$ cat src/rtl/mem_port_arbiter_pkg.sv
// Shared types and constants for the two-port byte-memory arbiter.
// Build option: define ARB_ROUND_ROBIN_EN to make the arbiter alternate on ties.
package mem_port_arbiter_pkg;

    typedef enum logic [1:0] {
        IDLE   = 2'd0,
        ACCESS = 2'd1,
        TAIL   = 2'd2,
        RESP   = 2'd3
    } state_t;

    typedef enum logic {
        OWN_IF = 1'b0,
        OWN_LS = 1'b1
    } owner_t;

    localparam int BEATS  = 4;
    localparam int BEAT_W = 2;
    localparam logic [BEAT_W-1:0] LAST_BEAT = BEAT_W'(BEATS - 1);

endpackage

$ cat src/rtl/mem_port_arbiter_arb_pick.sv
// Two-way request picker: load/store wins ties unless ARB_ROUND_ROBIN_EN is
// defined, in which case the port not granted last wins a tie.
module mem_port_arbiter_arb_pick
    import mem_port_arbiter_pkg::*;
(
    input  logic   if_req,
    input  logic   ls_req,
`ifdef ARB_ROUND_ROBIN_EN
    input  owner_t last_grant,
`endif
    output logic   gnt_if,
    output logic   gnt_ls
);

    // Produce a one-hot pick; a lone request always wins.
    always_comb begin
        gnt_if = 1'b0;
        gnt_ls = 1'b0;
        if (if_req && ls_req) begin
`ifdef ARB_ROUND_ROBIN_EN
            if (last_grant == OWN_LS) begin
                gnt_if = 1'b1;
            end else begin
                gnt_ls = 1'b1;
            end
`else
            gnt_ls = 1'b1;
`endif
        end else if (ls_req) begin
            gnt_ls = 1'b1;
        end else if (if_req) begin
            gnt_if = 1'b1;
        end
    end

endmodule

$ cat src/rtl/mem_port_arbiter.sv
// Shares one byte-wide synchronous-read memory between instruction fetch and
// load/store; each 32-bit access is four little-endian byte beats.
// Build option: ARB_ROUND_ROBIN_EN selects round-robin tie breaking.
module mem_port_arbiter
    import mem_port_arbiter_pkg::*;
#(
    parameter int AW = 10
) (
    input  logic          clk,
    input  logic          rst,
    input  logic          if_req,
    input  logic [31:0]   if_addr,
    output logic          if_gnt,
    output logic          if_rvalid,
    output logic [31:0]   if_rdata,
    input  logic          ls_req,
    input  logic          ls_we,
    input  logic [31:0]   ls_addr,
    input  logic [31:0]   ls_wdata,
    output logic          ls_gnt,
    output logic          ls_rvalid,
    output logic [31:0]   ls_rdata,
    output logic          mem_en,
    output logic          mem_we,
    output logic [AW-1:0] mem_addr,
    output logic [7:0]    mem_wdata,
    input  logic [7:0]    mem_rdata,
    output logic          busy
);

    state_t            state_q, state_d;
    logic [BEAT_W-1:0] beat_q, beat_d;
    owner_t            owner_q, owner_d;
    logic [AW-3:0]     addr_q, addr_d;
    logic              we_q, we_d;
    logic [31:0]       wdata_q, wdata_d;
    logic [23:0]       word_q, word_d;
    logic [31:0]       if_rdata_q, if_rdata_d;
    logic [31:0]       ls_rdata_q, ls_rdata_d;
`ifdef ARB_ROUND_ROBIN_EN
    owner_t            last_q, last_d;
`endif

    logic pick_if, pick_ls;
    logic grant_if, grant_ls;
    logic idle;
    logic unused_addr_bits;

    // Word alignment and aliasing mean these address bits never reach memory.
    assign unused_addr_bits = ^{if_addr[31:AW], if_addr[1:0], ls_addr[31:AW], ls_addr[1:0]};

    mem_port_arbiter_arb_pick u_pick (
        .if_req     (if_req),
        .ls_req     (ls_req),
`ifdef ARB_ROUND_ROBIN_EN
        .last_grant (last_q),
`endif
        .gnt_if     (pick_if),
        .gnt_ls     (pick_ls)
    );

    assign idle     = (state_q == IDLE);
    assign grant_if = idle && !rst && pick_if;
    assign grant_ls = idle && !rst && pick_ls;

    // Next-state and datapath: grant in IDLE, stream beats, collect read bytes.
    always_comb begin
        state_d    = state_q;
        beat_d     = beat_q;
        owner_d    = owner_q;
        addr_d     = addr_q;
        we_d       = we_q;
        wdata_d    = wdata_q;
        word_d     = word_q;
        if_rdata_d = if_rdata_q;
        ls_rdata_d = ls_rdata_q;
`ifdef ARB_ROUND_ROBIN_EN
        last_d     = last_q;
`endif
        case (state_q)
            IDLE: begin
                if (grant_ls) begin
                    state_d = ACCESS;
                    beat_d  = '0;
                    owner_d = OWN_LS;
                    addr_d  = ls_addr[AW-1:2];
                    we_d    = ls_we;
                    wdata_d = ls_wdata;
`ifdef ARB_ROUND_ROBIN_EN
                    last_d  = OWN_LS;
`endif
                end else if (grant_if) begin
                    state_d = ACCESS;
                    beat_d  = '0;
                    owner_d = OWN_IF;
                    addr_d  = if_addr[AW-1:2];
                    we_d    = 1'b0;
                    wdata_d = '0;
`ifdef ARB_ROUND_ROBIN_EN
                    last_d  = OWN_IF;
`endif
                end
            end
            ACCESS: begin
                if (beat_q != '0 && !we_q) begin
                    word_d[{beat_q - BEAT_W'(1), 3'b000} +: 8] = mem_rdata;
                end
                if (beat_q == LAST_BEAT) begin
                    state_d = we_q ? RESP : TAIL;
                end else begin
                    beat_d = beat_q + BEAT_W'(1);
                end
            end
            TAIL: begin
                state_d = RESP;
                if (owner_q == OWN_IF) begin
                    if_rdata_d = {mem_rdata, word_q};
                end else begin
                    ls_rdata_d = {mem_rdata, word_q};
                end
            end
            RESP: begin
                state_d = IDLE;
            end
            default: begin
                state_d = IDLE;
            end
        endcase
    end

    // Single register bank for FSM and datapath; reset drops any transaction.
    always_ff @(posedge clk) begin
        if (rst) begin
            state_q    <= IDLE;
            beat_q     <= '0;
            owner_q    <= OWN_IF;
            addr_q     <= '0;
            we_q       <= 1'b0;
            wdata_q    <= '0;
            word_q     <= '0;
            if_rdata_q <= '0;
            ls_rdata_q <= '0;
`ifdef ARB_ROUND_ROBIN_EN
            last_q     <= OWN_IF;
`endif
        end else begin
            state_q    <= state_d;
            beat_q     <= beat_d;
            owner_q    <= owner_d;
            addr_q     <= addr_d;
            we_q       <= we_d;
            wdata_q    <= wdata_d;
            word_q     <= word_d;
            if_rdata_q <= if_rdata_d;
            ls_rdata_q <= ls_rdata_d;
`ifdef ARB_ROUND_ROBIN_EN
            last_q     <= last_d;
`endif
        end
    end

    assign if_gnt    = grant_if;
    assign ls_gnt    = grant_ls;
    assign busy      = !idle;
    assign mem_en    = (state_q == ACCESS);
    assign mem_we    = mem_en && we_q;
    assign mem_addr  = mem_en ? {addr_q, beat_q} : '0;
    assign mem_wdata = mem_we ? wdata_q[{beat_q, 3'b000} +: 8] : '0;
    assign if_rvalid = (state_q == RESP) && (owner_q == OWN_IF);
    assign ls_rvalid = (state_q == RESP) && (owner_q == OWN_LS);
    assign if_rdata  = if_rdata_q;
    assign ls_rdata  = ls_rdata_q;

endmodule

$ cat config.mk
export PLATFORM = ihp-sg13g2
export DESIGN_NAME = mem_port_arbiter
export DESIGN_NICKNAME = d
export VERILOG_FILES = /design/src/rtl/mem_port_arbiter_pkg.sv /design/src/rtl/mem_port_arbiter_arb_pick.sv /design/src/rtl/mem_port_arbiter.sv
export SDC_FILE = /design/constraint.sdc
export NUM_CORES = 1
export LEC_CHECK = 0
export BUFFER_PORTS_ARGS = -buffer_cell sg13g2_buf_2
export CAP_MARGIN = 20
export CORE_MARGIN = 17
export CORE_UTILIZATION = 30
export CTS_CLUSTER_DIAMETER = 100
export DETAILED_ROUTE_END_ITERATION = 12
export SLEW_MARGIN = 5
export SYNTH_ARGS = -nofsm -noshare
export SYNTH_HDL_FRONTEND = slang
export SYNTH_HIERARCHICAL = 1
export SYNTH_SLANG_ARGS = --single-unit
$ cat constraint.sdc
create_clock -name clk -period 1.3 [get_ports clk]
set_input_delay 0.065 -clock clk [delete_from_list [all_inputs] [get_ports clk]]
set_output_delay 0.065 -clock clk [all_outputs]
set_load 0.01 [all_outputs]
==> results.rst, run 1 <==
.. list-table::
   :header-rows: 1

   * - Metric
     - Value
   * - Clk slew on worst S/H paths
     - 0.02 ns
   * - Number of buffers inserted by port buffering
     - 149
   * - Routed via count divided by cell count
     - 5.24
   * - Area Growth Syn to Fin
     - 43.1%
   * - Final Wtd Congestion
     - 0.524
   * - Final Non-Filler Cells
     - 1071
   * - Worst-Skew Late Latency
     - 0.37 ns
   * - Failing checks
     - fanout limit
   * - DP Wirelength
     - 20.8 mm
   * - Critical path, cell by cell
     - nand2b_2 -> inv_4 -> buf_4 -> buf_4 -> and2_1 -> buf_2
   * - Clock buffers created by TritonCTS
     - 49
   * - Summed area of non-filler cells in the final layout
     - 16700 um2
   * - Number of placed instances with taps included
     - 952
   * - Net Switching
     - 1.93 mW
   * - Die extent in x
     - 231 um
   * - Final cell utilization of the core
     - 44.0%
   * - Unrepaired setup endpoints after global routing
     - no
   * - Slew Limit Fails
     - 0
   * - Peak supply drop
     - 7.84 mV
   * - Number of nets still failing antenna checks after routing
     - 0
   * - Setup total negative slack
     - 0 ns
   * - CP Buf/Inv Count
     - 4
   * - Antenna violations before repair
     - 0
   * - Final Critical Period
     - 1.20 ns
   * - Largest net degree at the start of global routing
     - 17
   * - Post-synthesis register bit count
     - 134
   * - Classification of the worst-slack hold path
     - in2reg
   * - Post-route DRC
     - 0
   * - Total clock sinks
     - 134
   * - Share of synthesized area occupied by flip-flops and latches
     - 56.3%
   * - Max-fanout violation count
     - 1
   * - Worst setup path class
     - reg2out
   * - Layout cell share with drive strength beyond 1
     - 22.0%
   * - Final clock period utilization by the worst path
     - 92.4%
   * - Die Area
     - 53400 um2
   * - Layout Skew
     - 0.00735 ns
   * - Number of I/O pins
     - 198
   * - Max frequency
     - 833 MHz
   * - Cell count along the critical path
     - 6
   * - Count of synthesis-stage warnings from yosys
     - 4
   * - Worst Max-Slew Pin Slew
     - 0.397 ns
   * - Number of failing setup endpoints in the final timing report
     - 0
   * - Largest cells by area after synthesis
     - dfrbpq_1 56%, a21oi_1 5.9%, o21ai_1 5.4%, nand3_1 5.1%, mux2_1 3.7%
   * - Cell accounting for the most synthesized area
     - dfrbpq_1
   * - Total global-route track usage
     - 6.90%
   * - Most used DFF post-synth
     - dfrbpq_1
   * - CTS tree
     - built
   * - Data arrival time of the critical path
     - 1.14 ns
   * - # nets final
     - 1176
   * - Sort of element at the start of the critical path
     - flop
   * - Mean post-synth cell area
     - 18.1 um2
   * - Antenna Cells
     - 0
   * - Starting density of the core
     - 30.7%
   * - Internal portion of total power
     - 9.72 mW
   * - Hold Path Cell Cnt
     - 5
   * - Library cells used by synthesis
     - 31
   * - # Taps
     - 0
   * - CTS Buffer Depth
     - 3
   * - Clk Tree Root Cell
     - buf_8
   * - Cell area power density
     - 698 nW/um2
   * - H-tree levels
     - 5
   * - Leakage dissipation
     - 1440 nW
   * - Routed WL
     - 27.6 mm
   * - Via count of the first global-routing pass
     - 5982
   * - Switching Fraction
     - 16.5%
   * - Cells on worst reg2reg path
     - 6
   * - Cell type of the slowest stage on the worst timing path
     - dfrbpq_2
   * - Combinational power share
     - 6.0%
   * - Number of vias after detailed routing
     - 5615
   * - Residual overflow from global routing
     - 0
   * - Critical path fanouts, max
     - 7
   * - Synth top area share
     - 56.3%
   * - Std-Cell Core Area
     - 37900 um2
   * - Final hold violations
     - 0
   * - Area taken by multi-input logic gates
     - 4220 um2
   * - Category of the worst setup path capture point
     - output port
   * - Most Frequent Cell on Critical Path
     - buf_4
   * - Worst path top cell family by delay
     - buffers and inverters
   * - Overall die height
     - 231 um
   * - Placed cell areas
     - 14100 um2
   * - Total power
     - 11.6 mW
   * - Pre-CTS setup slack
     - 0.149 ns
   * - Layout fillers
     - 2295
   * - Number of optimization iterations in the first detailed-route pass
     - 4
   * - Floorplan row count
     - 51
   * - Remaining max-slew budget at the tightest pin
     - 84.2%
   * - First-pass GRT wire length
     - 42.2 mm
   * - Required time of the critical path
     - 1.24 ns
   * - DRT iter0 DRCs
     - 259
   * - Result of the run
     - finished with violations
   * - Sequential cell fraction of total power
     - 49.4%
   * - Count of max-cap constraint violations
     - 0
   * - Portion of total power attributed to the clock network
     - 44.6%
   * - Syn Inst Count
     - 644
   * - Average wire length per cell after detail routing
     - 25.8 um
   * - Largest stage delay on the critical path
     - 0.19 ns
   * - Register cell area after layout
     - 6570 um2
   * - Worst hold slack
     - 0.135 ns
   * - Cell area after technology mapping
     - 11700 um2
   * - Final WS setup
     - 0.0992 ns
==> worst reg2reg max path, stage by stage, from the launching register on <==
cell	delay (ns)
dfrbpq_2	0.19
buf_1	0.12
nor3_2	0.12
buf_2	0.15
buf_1	0.18
a21oi_1	0.10
nor4_1	0.14
==> layer usage <==
layer | wire (um) | global-route usage [%] | up-vias
Metal4 | 609 | 0.171 | 0
Metal1 | - | - | 3049
Metal3 | 12200 | 10.9 | 74
Metal5 | 0 | 0 | -
Metal2 | 14800 | 17.3 | 2492
==> logic make-up (layout without fill, tap and decap cells) <==
family	Yosys count	after routing	share of synthesized area, %
and+or+nand+nor	224	224	18.2
AOI/OAI and AO/OA	147	147	11.5
DFF	134	134	56.3
buffers and inverters	106	400	7.57
muxes	32	32	6.35
other	1	134	0.0623
==> flip-flops by register name, summed over array words and instances, names as in the netlist <==
signal	count
ls_rdata	32
we_q	1
wdata_q	32
word_q	24
if_rdata	32
owner_q	1
beat_q	2
state_q	2
addr_q	8
==> Yosys cell counts, types with 8 or more instances <==
cell type,count
nor2b_1,35
mux2_1,24
o21ai_1,69
buf_2,27
a21oi_1,76
buf_1,25
dfrbpq_1,134
mux4_1,8
nand3b_1,34
and2_1,8
nor2_1,10
nor3_1,18
inv_1,40
nand2_1,34
nor4_1,8
nand3_1,66
==> final timing paths <==
kind	startpoint	to	slack (ns)
setup / recovery	state_q[1]$_SDFFE_PP0P_	mem_addr[4]	0.1
hold / removal	if_req	owner_q$_SDFFE_PP0P_	0.14
setup reg to reg	state_q[1]$_SDFFE_PP0P_	addr_q[7]$_SDFFE_PP0P_	0.15
hold reg to reg	addr_q[0]$_SDFFE_PP0P_	addr_q[0]$_SDFFE_PP0P_	0.29
==> layout make-up <==
class                           count  share of cell area (%)
Timing Repair Buffer              303                    18.9
Tie cell                          134                    5.83
Inverter                           42                    1.41
Multi-Input combinational cell    403                    25.3
Clock inverter                      6                   0.196
Clock buffer                       49                    9.02
Sequential cell                   134                    39.4
==> power by group through the flow <==
stage               logic (mW)  clock network [mW]  registers [mW]
floorplan                0.400                   0            5.77
global placement         0.564                   0            5.79
detailed placement       0.570                   0            5.79
CTS                      0.686                5.28            5.75
global route             0.776                5.49            5.75
finish                   0.701                5.20            5.75
==> cells in the final DEF (no fill, tap or decap), types with 3 or more instances in the layout <==
| cell | count |
|---|---|
| a21oi_1 | 76 |
| and2_1 | 8 |
| buf_1 | 69 |
| buf_16 | 16 |
| buf_2 | 165 |
| buf_4 | 5 |
| buf_8 | 38 |
| dfrbpq_1 | 131 |
| dfrbpq_2 | 3 |
| dlygate4sd3_1 | 59 |
| inv_1 | 46 |
| mux2_1 | 24 |
| mux4_1 | 8 |
| nand2_1 | 34 |
| nand3_1 | 66 |
| nand3b_1 | 34 |
| nor2_1 | 8 |
| nor2b_1 | 35 |
| nor3_1 | 17 |
| nor4_1 | 8 |
| o21ai_1 | 69 |
| tiehi | 134 |
==> timing repair <==
item | in CTS | in global routing
resized for setup | 8 | 12
cloned | 0 | 0
hold buffers | 59 | 0
endpoints found under the hold margin | 61 | 0
setup endpoints to repair | 14 | 16
setup buffers | 1 | 4
Power figures use the tool's default switching activity.
==> run 2: changes to the inputs <==
--- a/constraint.sdc
+++ b/constraint.sdc
@@ -3,2 +3,2 @@
 set_output_delay 0.065 -clock clk [all_outputs]
-set_load 0.01 [all_outputs]
+set_load 0.05 [all_outputs]
==> run 2 against run 1 <==
Against the previous run:
- the flow still finishes with violations (fanout limit)
- cell area up 1.0%
- largest cell class unchanged
- global-route usage up 0.064 points
- routed wire length up 1.4%
- largest power group unchanged
- clock skew up 0.00067 ns
- sequential power about the same
- sequential share of layout area down 0.40 points
- core utilization up 0.44 points
- critical path type unchanged
- critical endpoint is now mem_wdata[4]
- non-clock buffer count up 2
- flip-flop and latch count unchanged
==> results.rst, run 2 (synthesized netlist as in run 1, its figures left out) <==
.. list-table::
   :header-rows: 1

   * - Metric
     - Value
   * - Hold endpoint
     - owner_q$_SDFFE_PP0P_
   * - Clk Tree Root Cell
     - buf_8
   * - Classification of the worst-slack hold path
     - in2reg
   * - Register-to-register setup slack
     - 0.14 ns
   * - Cells on worst reg2reg path
     - 5
   * - Cell area power density
     - 693 nW/um2
   * - DP Wirelength
     - 21.1 mm
   * - Remaining max-slew budget at the tightest pin
     - 88.9%
   * - Metal4 usage in global routing
     - 0.0650%
   * - Placed cell areas
     - 14100 um2
   * - Largest net degree at the start of global routing
     - 17
   * - Routed WL
     - 28.0 mm
   * - Worst hold slack
     - 0.0780 ns
   * - Layout cell share with drive strength beyond 1
     - 21.8%
   * - Highest-count cells in the layout ignoring fill and taps
     - 147 x buf_2, 134 x tiehi, 132 x dfrbpq_1
   * - Die Area
     - 53400 um2
   * - Setup total negative slack
     - 0 ns
   * - Via count of the first global-routing pass
     - 6036
   * - Floorplan row count
     - 51
   * - Final WS setup
     - 0.0573 ns
   * - Metal3 Use GR
     - 11.0%
   * - Number of failing setup endpoints in the final timing report
     - 0
   * - Total global-route track usage
     - 6.96%
   * - Number of buffers inserted by port buffering
     - 149
   * - Routed via count divided by cell count
     - 5.27
   * - Worst min-delay path startpoint
     - rst
   * - CTS Buffer Depth
     - 3
   * - Starting density of the core
     - 30.7%
   * - Category of the worst setup path capture point
     - output port
   * - # nets final
     - 1178
   * - Clk slew on worst S/H paths
     - 0.03 ns
   * - Clock buffers created by TritonCTS
     - 49
   * - Number of optimization iterations in the first detailed-route pass
     - 4
   * - Metal2 GRT Util
     - 17.5%
   * - # Taps
     - 0
   * - Residual overflow from global routing
     - 0
   * - Peak supply drop
     - 14.4 mV
   * - Die extent in x
     - 231 um
   * - DRT iter0 DRCs
     - 317
   * - Overall die height
     - 231 um
   * - Slew Limit Fails
     - 0
   * - CTS tree
     - built
   * - Final Critical Period
     - 1.24 ns
   * - R2r endpoint
     - addr_q[1]$_SDFFE_PP0P_
   * - Average wire length per cell after detail routing
     - 26.1 um
   * - Antenna Cells
     - 0
   * - First-pass GRT wire length
     - 42.7 mm
   * - Count of max-cap constraint violations
     - 0
   * - Number of vias after detailed routing
     - 5652
   * - Hold Path Cell Cnt
     - 4
   * - Unrepaired setup endpoints after global routing
     - yes
   * - Max-fanout violation count
     - 1
   * - Number of I/O pins
     - 198
   * - Total clock sinks
     - 134
   * - Result of the run
     - finished with violations
   * - FF-to-FF Start
     - state_q[1]$_SDFFE_PP0P_
   * - Max frequency
     - 805 MHz
   * - Worst setup path class
     - reg2out
   * - H-tree levels
     - 5
   * - Worst-Skew Late Latency
     - 0.37 ns
   * - Worst Max-Slew Pin Slew
     - 0.278 ns
   * - Std-Cell Core Area
     - 37900 um2
   * - Most common cell after layout, fill and taps aside
     - buf_2
   * - Leakage dissipation
     - 1430 nW
   * - Critical path fanouts, max
     - 7
   * - Number of nets still failing antenna checks after routing
     - 0
   * - Area Growth Syn to Fin
     - 44.6%
   * - Final Wtd Congestion
     - 0.523
   * - Required time of the critical path
     - 1.24 ns
   * - Pre-CTS setup slack
     - 0.112 ns
   * - Layer with the highest usage after global routing
     - Metal2
   * - Post-route DRC
     - 0
   * - Data arrival time of the critical path
     - 1.18 ns
   * - Antenna violations before repair
     - 0
   * - Summed area of non-filler cells in the final layout
     - 16900 um2
   * - Final hold violations
     - 0
   * - Layout Skew
     - 0.00802 ns
   * - Sort of element at the start of the critical path
     - flop
   * - Total power
     - 11.7 mW
   * - Final clock period utilization by the worst path
     - 95.6%
   * - Failing checks
     - fanout limit
==> run 2: worst max-delay path by stage <==
stage	to	start	slack [ns]
2_1_floorplan	if_gnt	state_q[1]$_SDFFE_PP0P_	0.14
3_3_place_gp	addr_q[1]$_SDFFE_PP0P_	state_q[1]$_SDFFE_PP0P_	0.14
3_5_place_dp	addr_q[1]$_SDFFE_PP0P_	state_q[1]$_SDFFE_PP0P_	0.11
4_1_cts	mem_addr[2]	state_q[1]$_SDFFE_PP0P_	0.02
5_1_grt	mem_wdata[4]	state_q[1]$_SDFFE_PP0P_	-0.02
6_report	mem_wdata[4]	state_q[1]$_SDFFE_PP0P_	0.06
==> run 2: routing by layer <==
metal | wire length (um) | part of all wire [%]
Metal4 | 654 | 2.3
Metal2 | 15200 | 54
Metal3 | 12100 | 43
Metal5 | 0 | 0
==> run 2: where the power goes <==
part	switching (mW)	internal (mW)	total [mW]
registers	0.0296	5.72	5.75
clock network	1.52	3.66	5.18
logic	0.395	0.360	0.755
total	1.95	9.73	11.7
==> run 2: stage by stage <==
stage	utilization, %	instances
floorplan	-	777
global placement	37.2	958
detailed placement	37.2	958
CTS	44.1	1073
global route	44.4	1073
finish	44.4	1073
==> run 2: final cells by class <==
type	count	area, um2
inverters	42	236
repair buffers	305	3310
multi-input cells	403	4220
fillers	2273	21100
tie cells	134	973
clock buffers	49	1500
flip-flops and latches	134	6570
clock inverters	6	32.7
==> run 2: timing repair <==
action,CTS,global route
hold buffers,58,0
endpoints found under the hold margin,58,0
setup buffers,2,0
resized for setup,21,21
pin swaps,0,1
setup endpoints to repair,21,16
==> run 2: critical path, stage by stage (launching register included) <==
cell	delay [ns]
dfrbpq_2	0.20
nand2b_2	0.14
inv_4	0.05
nand2_2	0.08
buf_4	0.12
nor2_1	0.08
buf_4	0.15
==> run 3: changes to the inputs <==
Settings changed: CORE_UTILIZATION 30 to 53, PLACE_DENSITY from default to 0.82, SKIP_CTS_REPAIR_TIMING from default to 1, SYNTH_HIERARCHICAL 1 to default.
==> run 3 against run 2 <==
Against the previous run:
- the run ends with fanout limit, setup timing unresolved
- sequential share of layout area is essentially flat
- cell area about the same
- flip-flop and latch count unchanged
- cell count grew 0.93%
- total power is essentially flat
- die area is 38% lower
- clock-buffer cell count stayed put
- synthesized cell count shrank 0.31%
- non-clock buffer count increased by 11
- sequential power about the same
- critical path depth is the same
- largest cell class unchanged
- highest routed layer unchanged
==> results.rst, run 3 <==
.. list-table::
   :header-rows: 1

   * - Metric
     - Value
   * - Sort of element at the start of the critical path
     - flop
   * - Cell accounting for the most synthesized area
     - dfrbpq_1
   * - Worst hold slack
     - 0.0381 ns
   * - Combinational family with the most area after synthesis
     - simple AND/OR/NAND/NOR gates
   * - Metal3 wire length
     - 11.2 mm
   * - Final Wtd Congestion
     - 0.550
   * - Total global-route track usage
     - 10.1%
   * - Critical path fanouts, max
     - 7
   * - Compound-Gate Fraction of Synth Area
     - 11.5%
   * - Final WS setup
     - -0.0231 ns
   * - CTS Buffer Depth
     - 3
   * - Clock buffers created by TritonCTS
     - 49
   * - H-tree levels
     - 5
   * - Category of the worst setup path capture point
     - output port
   * - DRT iter0 DRCs
     - 429
   * - Number of I/O pins
     - 198
   * - Cell area power density
     - 693 nW/um2
   * - Worst Max-Slew Pin Slew
     - 0.396 ns
   * - Final Non-Filler Cells
     - 1083
   * - Count of synthesis-stage warnings from yosys
     - 1
   * - Summed area of non-filler cells in the final layout
     - 16900 um2
   * - Number of buffers inserted by port buffering
     - 149
   * - Failing checks
     - fanout limit, setup timing
   * - DP Wirelength
     - 18.6 mm
   * - Largest cells by area after synthesis
     - dfrbpq_1 56%, a21oi_1 5.9%, o21ai_1 5.4%, nand3_1 5.1%, mux2_1 3.7%
   * - Share of synthesized area occupied by flip-flops and latches
     - 56.4%
   * - Placed cell areas
     - 14100 um2
   * - Clk slew on worst S/H paths
     - 0.02 ns
   * - Result of the run
     - finished with violations
   * - Final clock period utilization by the worst path
     - 102%
   * - FF-to-FF Start
     - state_q[1]$_SDFFE_PP0P_
   * - Register cell area after layout
     - 6570 um2
   * - Final Critical Period
     - 1.32 ns
   * - Max frequency
     - 756 MHz
   * - Residual overflow from global routing
     - 0
   * - Most common cell after layout, fill and taps aside
     - buf_2
   * - Synthesized-area fraction occupied by xor and xnor cells
     - 0%
   * - Worst setup path class
     - reg2out
   * - Overall die height
     - 182 um
   * - Peak supply drop
     - 9.95 mV
   * - Die Area
     - 33200 um2
   * - Leakage dissipation
     - 427 nW
   * - Hold Path Cell Cnt
     - 4
   * - Post-synthesis register bit count
     - 134
   * - Data arrival time of the critical path
     - 1.26 ns
   * - Routed via count divided by cell count
     - 5.79
   * - Unrepaired setup endpoints after global routing
     - yes
   * - Layout Skew
     - 0.00829 ns
   * - Most common cell in the netlist
     - dfrbpq_1
   * - Via count of the first global-routing pass
     - 5615
   * - # Taps
     - 0
   * - Number of placed instances with taps included
     - 957
   * - Count of max-cap constraint violations
     - 0
   * - First-pass GRT wire length
     - 38.1 mm
   * - Syn Inst Count
     - 642
   * - Total length of routed Metal4 wires
     - 1.92 mm
   * - Floorplan row count
     - 38
   * - Library cells used by synthesis
     - 30
   * - Multiplexer area fraction after synthesis
     - 6.36%
   * - Std-Cell Core Area
     - 21200 um2
   * - Total clock sinks
     - 134
   * - Post-synthesis simple-gate area fraction
     - 18.1%
   * - Register-to-register setup slack
     - 0.07 ns
   * - Worst-Skew Late Latency
     - 0.37 ns
   * - Total power
     - 11.7 mW
   * - Layout cell share with drive strength beyond 1
     - 21.7%
   * - Synth top area share
     - 56.4%
   * - Worst min-delay path startpoint
     - if_req
   * - Max-fanout violation count
     - 1
   * - Wire length on Metal2
     - 16.4 mm
   * - Mean post-synth cell area
     - 18.1 um2
   * - R2r endpoint
     - ls_rdata[27]$_SDFFE_PP0P_
   * - CTS tree
     - built
   * - Clk Tree Root Cell
     - buf_8
   * - Commonest cells in the synthesized netlist
     - 134 x dfrbpq_1, 76 x a21oi_1, 69 x o21ai_1
   * - Number of nets still failing antenna checks after routing
     - 0
   * - Highest-count cells in the layout ignoring fill and taps
     - 157 x buf_2, 134 x tiehi, 131 x dfrbpq_1
   * - Average wire length per cell after detail routing
     - 27.2 um
   * - Final hold violations
     - 0
   * - Number of vias after detailed routing
     - 6273
   * - Number of failing setup endpoints in the final timing report
     - 1
   * - Slew Limit Fails
     - 0
   * - Routed WL
     - 29.5 mm
   * - Post-route DRC
     - 0
   * - Number of optimization iterations in the first detailed-route pass
     - 4
   * - Die extent in x
     - 182 um
   * - Layout fillers
     - 773
   * - Classification of the worst-slack hold path
     - in2reg
   * - Required time of the critical path
     - 1.24 ns
   * - Cells on worst reg2reg path
     - 5
   * - Antenna Cells
     - 0
   * - Area Growth Syn to Fin
     - 44.8%
   * - Starting density of the core
     - 54.8%
   * - Area taken by multi-input logic gates
     - 4220 um2
   * - Most used DFF post-synth
     - dfrbpq_1
   * - Hold endpoint
     - owner_q$_SDFFE_PP0P_
   * - # nets final
     - 1188
   * - Remaining max-slew budget at the tightest pin
     - 84.2%
   * - Largest net degree at the start of global routing
     - 17
   * - Antenna violations before repair
     - 0
   * - Cell area after technology mapping
     - 11600 um2
-- run 3: changes by cell type after synthesis, sizes merged --
| cell | change |
|---|---|
| buf | -1 |
| nor2b | -1 |
-- run 3: power breakdown --
part | switching, mW | internal (mW)
combinational | 0.414 | 0.347
clock | 1.51 | 3.66
sequential | 0.0339 | 5.71
total | 1.96 | 9.71
-- run 3: through the flow --
step,util [%],setup WS (ns),TNS [ns]
final,79.3,-0.0231,-0.0231
after global routing,79.3,-0.115,-0.567
after CTS,73.5,-0.203,-1.58
after detailed placement,66.3,0.116,0
after global placement,66.3,0.156,0
after floorplan,-,0.129,0
-- run 3: logic make-up (layout without fill, tap and decap cells) --
kind of cell / Yosys count / count (layout)
AND/OR/NAND/NOR: 223 / 223
AO/OA/AOI/OAI: 147 / 147
flip-flops: 134 / 134
buffers and inverters: 105 / 413
multiplexers: 32 / 32
other: 1 / 134
-- run 3: area by class of cell --
type,instances,area share (%)
Inverter,42,1.40
Tie cell,134,5.77
Timing Repair Buffer,316,19.7
Sequential cell,134,39.0
Clock buffer,49,8.93
Clock inverter,6,0.194
Multi-Input combinational cell,402,25.0
-- run 3: per-layer routing --
| metal | global-route usage, % | share of wire (%) | vias to the layer above |
|---|---|---|---|
| Metal1 | - | - | 3076 |
| Metal2 | 26.4 | 56 | 2918 |
| Metal3 | 14.9 | 38 | 279 |
| Metal4 | 0.229 | 6.5 | 0 |
| Metal5 | 0 | 0 | - |
-- run 3: critical path: stages (launching register included) --
cell,delay (ns)
dfrbpq_2,0.20
nand2b_2,0.15
inv_4,0.07
nand2_2,0.12
buf_1,0.11
nor2b_1,0.08
buf_2,0.17
-- run 3: worst max path at each step --
stage | from | to | cells past startpoint
finish | state_q[1]$_SDFFE_PP0P_ | mem_wdata[7] | 6
global route | state_q[1]$_SDFFE_PP0P_ | mem_wdata[7] | 6
CTS | state_q[0]$_SDFFE_PP0P_ | mem_wdata[5] | 6
detailed placement | state_q[0]$_SDFFE_PP0P_ | ls_rdata[27]$_SDFFE_PP0P_ | 5
global placement | state_q[0]$_SDFFE_PP0P_ | ls_rdata[24]$_SDFFE_PP0P_ | 4
floorplan | state_q[1]$_SDFFE_PP0P_ | if_gnt | 5
